File: src/rtl/spi_master_regs_if.sv
// CPU-side register window bundle for the SPI master: address, write data,
// transfer command and registered read data.
interface spi_master_regs_if #(
    parameter int W_REG      = 5,
    parameter int W_CPU      = 32,
    parameter int W_SPI_CTRL = 2
) ();
    logic [W_REG-1:0]      addr;
    logic [W_CPU-1:0]      wd;
    logic [W_SPI_CTRL-1:0] ctrl;
    logic [W_CPU-1:0]      data_out;

    modport master (output addr, output wd, output ctrl, input data_out);
    modport slave  (input addr, input wd, input ctrl, output data_out);
endinterface

File: src/rtl/spi_master_regs.sv
// SPI master behind a coprocessor-style register window. The CPU moves frames
// through TX/RX FIFOs; a small FSM serialises them with programmable clock
// divider, CPOL/CPHA mode and automatic or manual chip select.
module spi_master_regs #(
    parameter int W_FRAME    = 8,
    parameter int FIFO_DEPTH = 4,
    parameter int W_DIV      = 8,
    parameter int W_REG      = 5,
    parameter int W_CPU      = 32,
    parameter int W_SPI_CTRL = 2,
    parameter logic [W_SPI_CTRL-1:0] MT = W_SPI_CTRL'(1),
    parameter logic [W_SPI_CTRL-1:0] MF = W_SPI_CTRL'(2)
) (
    input  logic            clk,
    input  logic            rst,
    spi_master_regs_if.slave bus,
    output logic            sclk,
    output logic            mosi,
    input  logic            miso,
    output logic            cs_n,
    output logic            irq
);
    localparam int AW = $clog2(FIFO_DEPTH);
    localparam int PW = AW + 1;
    localparam int EW = $clog2(2 * W_FRAME) + 1;

    localparam logic [W_REG-1:0] A_TXDATA = W_REG'(0);
    localparam logic [W_REG-1:0] A_RXDATA = W_REG'(1);
    localparam logic [W_REG-1:0] A_STATUS = W_REG'(2);
    localparam logic [W_REG-1:0] A_CTRL   = W_REG'(3);
    localparam logic [W_REG-1:0] A_CLKDIV = W_REG'(4);

    typedef enum logic [1:0] {S_IDLE, S_SETUP, S_SHIFT, S_DONE} state_t;
    state_t state;

    logic [5:0]         ctrl_reg;
    logic [W_DIV-1:0]   clkdiv, div_cnt, div_lat;
    logic [EW-1:0]      edge_cnt;
    logic [W_FRAME-1:0] tx_sh, tx_sh_next, rx_sh, tx_head, rx_head;
    logic               cpha_lat, cs_auto, rx_ovf;
    logic [W_FRAME-1:0] tx_mem [FIFO_DEPTH];
    logic [W_FRAME-1:0] rx_mem [FIFO_DEPTH];
    logic [PW-1:0]      tx_wr, tx_rd, rx_wr, rx_rd;
    logic               tx_full, tx_empty, rx_full, rx_empty, busy;
    logic               en, cpol, cpha, cs_manual, cs_level, irq_en;
    logic               cpu_wr, cpu_rd, tx_push, tx_pop, rx_push, rx_pop;
    logic               rx_push_req, start_frame, half_end;
    logic [5:0]         status;
    logic [W_CPU-1:0]   rd_data, data_out_q;
    logic               unused_wd;

    assign en        = ctrl_reg[0];
    assign cpol      = ctrl_reg[1];
    assign cpha      = ctrl_reg[2];
    assign cs_manual = ctrl_reg[3];
    assign cs_level  = ctrl_reg[4];
    assign irq_en    = ctrl_reg[5];

    assign cpu_wr   = (bus.ctrl == MT);
    assign cpu_rd   = (bus.ctrl == MF);
    assign tx_empty = (tx_wr == tx_rd);
    assign rx_empty = (rx_wr == rx_rd);
    assign tx_full  = (tx_wr[AW] != tx_rd[AW]) && (tx_wr[AW-1:0] == tx_rd[AW-1:0]);
    assign rx_full  = (rx_wr[AW] != rx_rd[AW]) && (rx_wr[AW-1:0] == rx_rd[AW-1:0]);
    assign busy     = (state != S_IDLE);

    assign start_frame = en && !tx_empty && (state == S_IDLE || state == S_DONE);
    assign tx_pop      = start_frame;
    assign tx_push     = cpu_wr && (bus.addr == A_TXDATA) && (!tx_full || tx_pop);
    assign rx_pop      = cpu_rd && (bus.addr == A_RXDATA) && !rx_empty;
    assign rx_push_req = (state == S_DONE) && (div_cnt == '0);
    assign rx_push     = rx_push_req && (!rx_full || rx_pop);
    assign half_end    = (div_cnt == div_lat);

    assign tx_head    = tx_mem[tx_rd[AW-1:0]];
    assign rx_head    = rx_mem[rx_rd[AW-1:0]];
    assign tx_sh_next = tx_sh << 1;
    assign status     = {rx_ovf, busy, rx_empty, rx_full, tx_empty, tx_full};
    assign cs_n       = cs_manual ? ~cs_level : cs_auto;
    assign bus.data_out = data_out_q;
    assign unused_wd  = ^bus.wd;

    // Read mux for the register window; unmapped addresses read as zero.
    always_comb begin
        rd_data = '0;
        case (bus.addr)
            A_RXDATA: if (!rx_empty) rd_data = W_CPU'(rx_head);
            A_STATUS: rd_data = W_CPU'(status);
            A_CTRL:   rd_data = W_CPU'(ctrl_reg);
            A_CLKDIV: rd_data = W_CPU'(clkdiv);
            default:  rd_data = '0;
        endcase
    end

    // FIFO storage; contents need no reset because the pointers define validity.
    always_ff @(posedge clk) begin
        if (tx_push) tx_mem[tx_wr[AW-1:0]] <= bus.wd[W_FRAME-1:0];
        if (rx_push) rx_mem[rx_wr[AW-1:0]] <= rx_sh;
    end

    // CPU-visible registers, FIFO pointers, overflow flag, read data and irq.
    always_ff @(posedge clk) begin
        if (rst) begin
            tx_wr      <= '0;
            tx_rd      <= '0;
            rx_wr      <= '0;
            rx_rd      <= '0;
            ctrl_reg   <= '0;
            clkdiv     <= '0;
            rx_ovf     <= 1'b0;
            data_out_q <= '0;
            irq        <= 1'b0;
        end else begin
            if (tx_push) tx_wr <= tx_wr + PW'(1);
            if (tx_pop)  tx_rd <= tx_rd + PW'(1);
            if (rx_push) rx_wr <= rx_wr + PW'(1);
            if (rx_pop)  rx_rd <= rx_rd + PW'(1);
            if (cpu_wr && bus.addr == A_CTRL)   ctrl_reg <= bus.wd[5:0];
            if (cpu_wr && bus.addr == A_CLKDIV) clkdiv   <= bus.wd[W_DIV-1:0];
            if (rx_push_req && rx_full && !rx_pop)
                rx_ovf <= 1'b1;
            else if (cpu_wr && bus.addr == A_STATUS && bus.wd[5])
                rx_ovf <= 1'b0;
            if (cpu_rd) data_out_q <= rd_data;
            irq <= irq_en & (~rx_empty | rx_ovf | (tx_empty & ~busy));
        end
    end

    // Frame sequencer: loads a frame, times half-periods and shifts bits.
    always_ff @(posedge clk) begin
        if (rst) begin
            state    <= S_IDLE;
            div_cnt  <= '0;
            div_lat  <= '0;
            cpha_lat <= 1'b0;
            edge_cnt <= '0;
            tx_sh    <= '0;
            rx_sh    <= '0;
            cs_auto  <= 1'b1;
            sclk     <= 1'b0;
            mosi     <= 1'b0;
        end else if (start_frame) begin
            state    <= S_SETUP;
            tx_sh    <= tx_head;
            rx_sh    <= '0;
            div_lat  <= clkdiv;
            cpha_lat <= cpha;
            div_cnt  <= '0;
            cs_auto  <= 1'b0;
            sclk     <= cpol;
            if (!cpha) mosi <= tx_head[W_FRAME-1];
        end else begin
            case (state)
                S_IDLE: sclk <= cpol;
                S_SETUP: begin
                    if (half_end) begin
                        state    <= S_SHIFT;
                        div_cnt  <= '0;
                        edge_cnt <= '0;
                    end else begin
                        div_cnt <= div_cnt + W_DIV'(1);
                    end
                end
                S_SHIFT: begin
                    if (half_end) begin
                        div_cnt  <= '0;
                        sclk     <= ~sclk;
                        edge_cnt <= edge_cnt + EW'(1);
                        if (edge_cnt[0] == cpha_lat) begin
                            rx_sh <= W_FRAME'({rx_sh, miso});
                        end else begin
                            tx_sh <= tx_sh_next;
                            mosi  <= cpha_lat ? tx_sh[W_FRAME-1] : tx_sh_next[W_FRAME-1];
                        end
                        if (edge_cnt == EW'(2 * W_FRAME - 1)) state <= S_DONE;
                    end else begin
                        div_cnt <= div_cnt + W_DIV'(1);
                    end
                end
                S_DONE: begin
                    if (half_end) begin
                        cs_auto <= 1'b1;
                        state   <= S_IDLE;
                        div_cnt <= '0;
                    end else begin
                        div_cnt <= div_cnt + W_DIV'(1);
                    end
                end
                default: state <= S_IDLE;
            endcase
        end
    end
endmodule

File: src/flat_wrapper.sv
// flat-port wrapper written by rule: the top's interface ports become plain ports
module spi_master_regs_flat 
#(
    parameter int W_FRAME    = 8,
    parameter int FIFO_DEPTH = 4,
    parameter int W_DIV      = 8,
    parameter int W_REG      = 5,
    parameter int W_CPU      = 32,
    parameter int W_SPI_CTRL = 2,
    parameter logic [W_SPI_CTRL-1:0] MT = W_SPI_CTRL'(1),
    parameter logic [W_SPI_CTRL-1:0] MF = W_SPI_CTRL'(2)
)
  (clk, rst, sclk, mosi, miso, cs_n, irq, bus_addr, bus_wd, bus_ctrl, bus_data_out);
  spi_master_regs_if #(.W_REG(W_REG), .W_CPU(W_CPU), .W_SPI_CTRL(W_SPI_CTRL)) bus_i ();
  input  logic clk;
  input  logic rst;
  output logic sclk;
  output logic mosi;
  input  logic miso;
  output logic cs_n;
  output logic irq;
  input wire logic [$bits(bus_i.addr)-1:0] bus_addr;
  input wire logic [$bits(bus_i.wd)-1:0] bus_wd;
  input wire logic [$bits(bus_i.ctrl)-1:0] bus_ctrl;
  output wire logic [$bits(bus_i.data_out)-1:0] bus_data_out;
  assign bus_i.addr = bus_addr;
  assign bus_i.wd = bus_wd;
  assign bus_i.ctrl = bus_ctrl;
  assign bus_data_out = bus_i.data_out;
  spi_master_regs #(.W_FRAME(W_FRAME), .FIFO_DEPTH(FIFO_DEPTH), .W_DIV(W_DIV), .W_REG(W_REG), .W_CPU(W_CPU), .W_SPI_CTRL(W_SPI_CTRL), .MT(MT), .MF(MF)) u_core (.clk(clk), .rst(rst), .bus(bus_i), .sclk(sclk), .mosi(mosi), .miso(miso), .cs_n(cs_n), .irq(irq));
endmodule
File: config.mk
export PLATFORM = asap7
export DESIGN_NAME = spi_master_regs_flat
export DESIGN_NICKNAME = d
export VERILOG_FILES = /design/src/rtl/spi_master_regs_if.sv /design/src/rtl/spi_master_regs.sv /design/src/flat_wrapper.sv
export SDC_FILE = /design/constraint.sdc
export NUM_CORES = 1
export LEC_CHECK = 0
export ABC_CLOCK_PERIOD_IN_PS = 230
export BUFFER_PORTS_ARGS = -buffer_cell BUFx2_ASAP7_75t_R
export CELL_PAD_IN_SITES_DETAIL_PLACEMENT = 0
export CELL_PAD_IN_SITES_GLOBAL_PLACEMENT = 1
export CORE_MARGIN = 1
export CORE_UTILIZATION = 45
export CORNER = BC
export CTS_BUF_LIST = BUFx4_ASAP7_75t_R
export DETAILED_ROUTE_END_ITERATION = 10
export HOLD_SLACK_MARGIN = 2.0
export PLACE_DENSITY_LB_ADDON = 0.1
export SLEW_MARGIN = 30
export SYNTH_ARGS = -nofsm -noshare
export SYNTH_HDL_FRONTEND = slang
export SYNTH_SLANG_ARGS = --single-unit
export TNS_END_PERCENT = 30
File: constraint.sdc
# times in ps, capacitances in fF
create_clock -name clk -period 230 [get_ports clk]
set_clock_uncertainty 10 [all_clocks]
set_input_delay 46 -clock clk [delete_from_list [all_inputs] [get_ports clk]]
set_output_delay 46 -clock clk [all_outputs]
set_load 3 [all_outputs]
==> results.json, run 1 <==
{
  "critPathKind": "reg -> reg",
  "path_depth": 5,
  "ant_nets": 0,
  "coreArea_um2": 246,
  "endpoint": "u_core.tx_sh[1]$_SDFFE_PP0P_",
  "drt_drc_violations_left": 0,
  "cpPeakStageDelay_ps": 55,
  "syn-instance-count": 856,
  "wl_um": 2280,
  "area_delta_synth_final_pct": 8.52,
  "reg2reg_from": "u_core.div_cnt[4]$_SDFFE_PP0P_",
  "crit_arrival_ps": 262,
  "cpLargestDelayFamily": "simple AND/OR/NAND/NOR gates",
  "die-area_um2": 315,
  "fp.dieW_um": 17.7,
  "path_buf_inv": 0,
  "num_vias": 7422,
  "wl_per_cell_um": 2.19,
  "synth_area_um2": 112,
  "nets": 954,
  "cts_tree": "built",
  "worst_r2r_endpoint": "u_core.tx_sh[1]$_SDFFE_PP0P_",
  "crit_start": "u_core.div_cnt[4]$_SDFFE_PP0P_",
  "path_clk_slew_ps": 22,
  "gp_congestion": 0.557,
  "setup_ws_ps": 4.94,
  "routed_via_density": 7.13,
  "grt_max_degree": 29,
  "yosysTopAreaCell": "DFFHQNx1",
  "finalMaxSlewViolations": 0,
  "crit_top_cell": "AND4x1",
  "dp_worst_setup_slack_ps": 2.59,
  "syn_area_per_cell_um2": 0.130,
  "initial_core_util": 0.454,
  "drive_above_1_share": 0.389,
  "cap_violations": 0,
  "n_antenna_cell": 0,
  "seq_area_frac_synth": 0.384,
  "period_minus_slack_ps": 225,
  "synthArstFlopShare": 0,
  "reg2reg_slack_ps": 5,
  "worstPathRequired_ps": 267,
  "grt_pass1_wl_um": 3560,
  "path_max_fanout": 8,
  "insertion_delay_ps": 57,
  "tightest_slew_ps": 66.2,
  "gr-total-overflow": 0,
  "clock_path_buffers": 2,
  "numPortBuffers": 29,
  "cts-root-buf": "BUFx4",
  "post-place-cells": 1000,
  "die_h_um": 17.7,
  "min_path_type": "in -> reg",
  "synth_top_cell_area_share": 0.384,
  "total_leakage_power_nw": 86.0,
  "irDropWorstVdd_mv": 4.39,
  "period_share": 0.979,
  "synth_warnings": 1,
  "finalHoldViolCount": 0,
  "ys_types": 42,
  "cp_slowest_cell": "DFFHQNx1",
  "hold_ws_ps": 9.75,
  "powerDensity_nw_per_um2": 14300,
  "drt-pass1-iter-count": 3,
  "path_cells": "XNOR2x2 > AND4x1 > AND3x1 > AND4x1 > AO221x1",
  "ys_top_cells_by_area": "DFFHQNx1 38%, NAND2x1 11%, OA211x2 7.7%, OA21x2 7.2%, INVx1 4.1%",
  "cp-end-kind": "flop",
  "hpwl_um": 1700,
  "fin_util": 0.492,
  "r2r_cells": 5,
  "grt_usage": 0.0881,
  "relSlewSlack": 0.793,
  "yosys_register_bits": 147,
  "cts.sinks": 147,
  "cts_buffers": 17,
  "startpoint_type": "flop",
  "tns_ps": 0,
  "cts.htree.levels": 4,
  "rows": 58,
  "grt_pass1_vias": 6872,
  "outcome": "finished clean",
  "layout.cells.non_filler": 1041,
  "setup_violations": 0,
  "dr.first_iter.drc_count": 154,
  "io_pins": 78,
  "rsz0062_at_grt": "false",
  "synth_ff_type": "DFFHQNx1",
  "max_freq_mhz": 4440
}
-- power breakdown --
group	total, W	internal, W	switching [W]	leakage [nW]
Clock	0.000634	0.000229	0.000405	2.36
Combinational	0.000109	0.0000515	0.0000573	60.7
Sequential	0.000984	0.000975	0.00000953	22.9
-- layer usage --
| layer | global-route usage | vias up | routed length [um] |
|---|---|---|---|
| M7 | 0 | - | 0 |
| M6 | 0 | 0 | 0 |
| M5 | 0.0183 | 0 | 40 |
| M4 | 0.0212 | 48 | 136 |
| M3 | 0.188 | 311 | 1170 |
| M2 | 0.199 | 4123 | 934 |
| M1 | - | 2940 | - |
-- final cells by class --
cell class                      count  area, um2
Tie cell                           24       1.05
Clock inverter                     14       1.72
Tap cell                          116       3.38
Inverter                          105       4.59
Sequential cell                   147       42.9
Fill cell                        1308        125
Clock buffer                       18       1.84
Multi-Input combinational cell    525       57.3
Timing Repair Buffer               92       8.37
-- synth_stat cells, drive strengths merged, types with 5 or more instances --
master  count
OA21       79
NOR2       16
DFFHQN    147
NAND2     139
OAI21      13
AND3       28
AO221       5
OA31        6
INV       105
AOI21       8
XNOR2      23
BUF        78
AO211       5
AOI221      5
OR4        12
AND4       10
AND5        9
OR3        16
OA211      74
AO21       19
XOR2       14
AND2       24
-- cells in the final DEF, fill, tap and decap left out, types with 13 or more instances in the layout --
cell type and count:
DFFHQNx1 147, NAND2x1 138, XNOR2x2 20, BUFx4 18
TIELOx1 24, OR3x1 14, OA211x2 74, BUFx2 38
OAI21x1 13, BUFx6f 15, AO21x1 18, AND3x1 23
OA21x2 79, BUFx3 39, AND2x2 24, INVx1 105
NOR2x1 16
-- through the flow --
step	total power, W	instance area, um2
3_3_place_gp	0.00113	117
6_report	0.00173	121
4_1_cts	0.00173	121
5_1_grt	0.00177	121
3_5_place_dp	0.00113	117
2_1_floorplan	0.00111	113
-- logic make-up after synthesis --
family                 count (synthesis)  share of synthesized area
AND/OR/NAND/NOR                      264                      0.221
flip-flops                           147                      0.384
buffers and inverters                183                      0.102
other                                  1                   0.000392
AO/OA/AOI/OAI                        224                      0.238
XOR/XNOR                              37                     0.0541
-- how the worst min path moves through the flow --
stage | from | end | slack [ps] | cells past startpoint
floorplan | u_core.edge_cnt[3]$_SDFFE_PP0P_ | u_core.edge_cnt[3]$_SDFFE_PP0P_ | 28 | 1
CTS | bus_wd[7] | u_core.tx_mem[2][7]$_DFFE_PP_ | 8 | 3
detailed placement | u_core.edge_cnt[3]$_SDFFE_PP0P_ | u_core.edge_cnt[3]$_SDFFE_PP0P_ | 30 | 1
global route | bus_wd[7] | u_core.tx_mem[2][7]$_DFFE_PP_ | 6 | 3
global placement | u_core.edge_cnt[3]$_SDFFE_PP0P_ | u_core.edge_cnt[3]$_SDFFE_PP0P_ | 29 | 1
finish | bus_wd[7] | u_core.tx_mem[2][7]$_DFFE_PP_ | 10 | 3
-- what timing repair did --
item	CTS	global route
setup buffers	0	0
endpoints found under the hold margin	33	0
hold buffers	9	0
resized for setup	0	0
-- worst register-to-register path, delay by kind of cell, from the launching register on --
family           cells  stage delay, ps
AND/OR/NAND/NOR      3             109
flip-flops           1              55
XOR/XNOR             1              28
AO/OA/AOI/OAI        1              16
(Power assumes the default switching activity.)
==> run 2, diff against run 1 <==
--- a/config.mk
+++ b/config.mk
@@ -5,7 +5,7 @@
 export SDC_FILE = /design/constraint.sdc
 export NUM_CORES = 1
 export LEC_CHECK = 0
-export ABC_CLOCK_PERIOD_IN_PS = 230
+export ABC_CLOCK_PERIOD_IN_PS = 250
 export BUFFER_PORTS_ARGS = -buffer_cell BUFx2_ASAP7_75t_R
 export CELL_PAD_IN_SITES_DETAIL_PLACEMENT = 0
 export CELL_PAD_IN_SITES_GLOBAL_PLACEMENT = 1
==> constraint.sdc (replaced) <==
# times in ps, capacitances in fF
create_clock -name clk -period 250 [get_ports clk]
set_clock_uncertainty 10 [all_clocks]
set_input_delay 50 -clock clk [delete_from_list [all_inputs] [get_ports clk]]
set_output_delay 50 -clock clk [all_outputs]
set_load 3 [all_outputs]
==> results.json, run 2 (same netlist as run 1, synthesis figures left out) <==
{
  "die-area_um2": 315,
  "fp.dieW_um": 17.7,
  "cts.htree.levels": 4,
  "cap_violations": 0,
  "layout.cells.non_filler": 1012,
  "num_vias": 7307,
  "n_antenna_cell": 0,
  "final_cell_mix": "147 x DFFHQNx1, 138 x NAND2x1, 105 x INVx1",
  "cts.sinks": 147,
  "cp-end-kind": "flop",
  "rows": 58,
  "die_h_um": 17.7,
  "grt_max_degree": 29,
  "worstPathRequired_ps": 289,
  "grt_pass1_wl_um": 3540,
  "relSlewSlack": 0.760,
  "finalHoldViolCount": 0,
  "area_delta_synth_final_pct": 6.17,
  "dr.first_iter.drc_count": 163,
  "wl_per_cell_um": 2.25,
  "crit_arrival_ps": 276,
  "hpwl_um": 1670,
  "max_freq_mhz": 4220,
  "period_share": 0.947,
  "gr-total-overflow": 0,
  "insertion_delay_ps": 57,
  "grt_usage": 0.0878,
  "clock_path_buffers": 2,
  "coreArea_um2": 246,
  "powerDensity_nw_per_um2": 13600,
  "rsz0062_at_grt": "false",
  "total_leakage_power_nw": 80.9,
  "cts-root-buf": "BUFx4",
  "numPortBuffers": 29,
  "cts.repair.resized": 0,
  "initial_core_util": 0.454,
  "grt_pass1_vias": 6880,
  "drt-pass1-iter-count": 4,
  "min_path_type": "in -> reg",
  "critPathKind": "reg -> reg",
  "drt_drc_violations_left": 0,
  "path_max_fanout": 16,
  "irDropWorstVdd_mv": 3.65,
  "setup_violations": 0,
  "routed_via_density": 7.22,
  "path_clk_slew_ps": 23,
  "cts_buffers": 17,
  "finalMaxSlewViolations": 0,
  "tns_ps": 0,
  "drive_above_1_share": 0.369,
  "post-place-cells": 971,
  "period_minus_slack_ps": 237,
  "io_pins": 78,
  "wl_um": 2280,
  "final_common_cell": "DFFHQNx1",
  "tightest_slew_ps": 76.8,
  "cts_tree": "built",
  "ant_nets": 0,
  "outcome": "finished clean",
  "startpoint_type": "flop",
  "nFillCells": 1293,
  "cts_setup_buffers": 0,
  "gp_congestion": 0.565,
  "nets": 925
}
[run 2: cell types whose count changed in the layout (fill, tap and decap cells not counted)]
cell,change
BUFx3,-18
BUFx4,-1
BUFx6f,-11
CKINVDCx5p33,+1
CKINVDCx6p67,+1
INVx3,-2
INVx5,-1
INVx6,+2
[run 2: per-layer routing]
layer,vias up,GRT usage,wire [um]
M2,4071,0.201,913
M1,2885,-,-
M5,0,0.0208,59
M7,-,0,0
M3,300,0.183,1160
M4,51,0.0213,145
M6,0,0,0
[run 2: through the flow]
| step | power [W] | cell area [um2] | utilization | hold WS (ps) | setup WS [ps] |
|---|---|---|---|---|---|
| floorplan | 0.00102 | 113 | - | 27.8 | 31.1 |
| global placement | 0.00103 | 114 | 0.462 | 29.1 | 10.8 |
| detailed placement | 0.00103 | 114 | 0.462 | 29.6 | 8.99 |
| CTS | 0.00162 | 118 | 0.481 | 2.62 | 15.8 |
| global route | 0.00165 | 119 | 0.482 | 9.76 | 8.77 |
| finish | 0.00161 | 119 | 0.482 | 12.8 | 13.1 |
[run 2: area by class of cell]
class / instances / area (um2) / share of cell area
clock buffers: 17 / 1.74 / 0.0146
clock inverters: 15 / 2.38 / 0.0201
tie cells: 24 / 1.05 / 0.00886
flip-flops and latches: 147 / 42.9 / 0.362
inverters: 105 / 4.59 / 0.0388
repair buffers: 63 / 5.19 / 0.0438
multi-input cells: 525 / 57.3 / 0.484
well taps: 116 / 3.38 / 0.0285
[run 2: critical path: stages (launching register included)]
cell and delay, ps:
DFFHQNx1 62, XOR2x2 31, OR4x1 30, OR4x1 28
BUFx3 24, NAND2x1 13, OA211x2 21
[run 2: timing repair]
item,CTS,global route
hold buffers,8,1
endpoints found under the hold margin,21,2
setup endpoints to repair,0,0
[run 2: final timing paths]
kind	slack [ps]	from	cells past startpoint	to
worst max-delay path	13	u_core.div_cnt[2]$_SDFFE_PP0P_	6	u_core.rx_sh[0]$_SDFFE_PP0P_
worst min-delay path	13	bus_wd[6]	3	u_core.tx_mem[3][6]$_DFFE_PP_
worst max register to register	13	u_core.div_cnt[2]$_SDFFE_PP0P_	6	u_core.rx_sh[0]$_SDFFE_PP0P_
worst min register to register	30	u_core.edge_cnt[3]$_SDFFE_PP0P_	1	u_core.edge_cnt[3]$_SDFFE_PP0P_
[run 2: power breakdown]
part / switching, W / internal (W)
sequential: 0.00000887 / 0.000896
clock: 0.000396 / 0.000211
combinational: 0.0000516 / 0.0000442
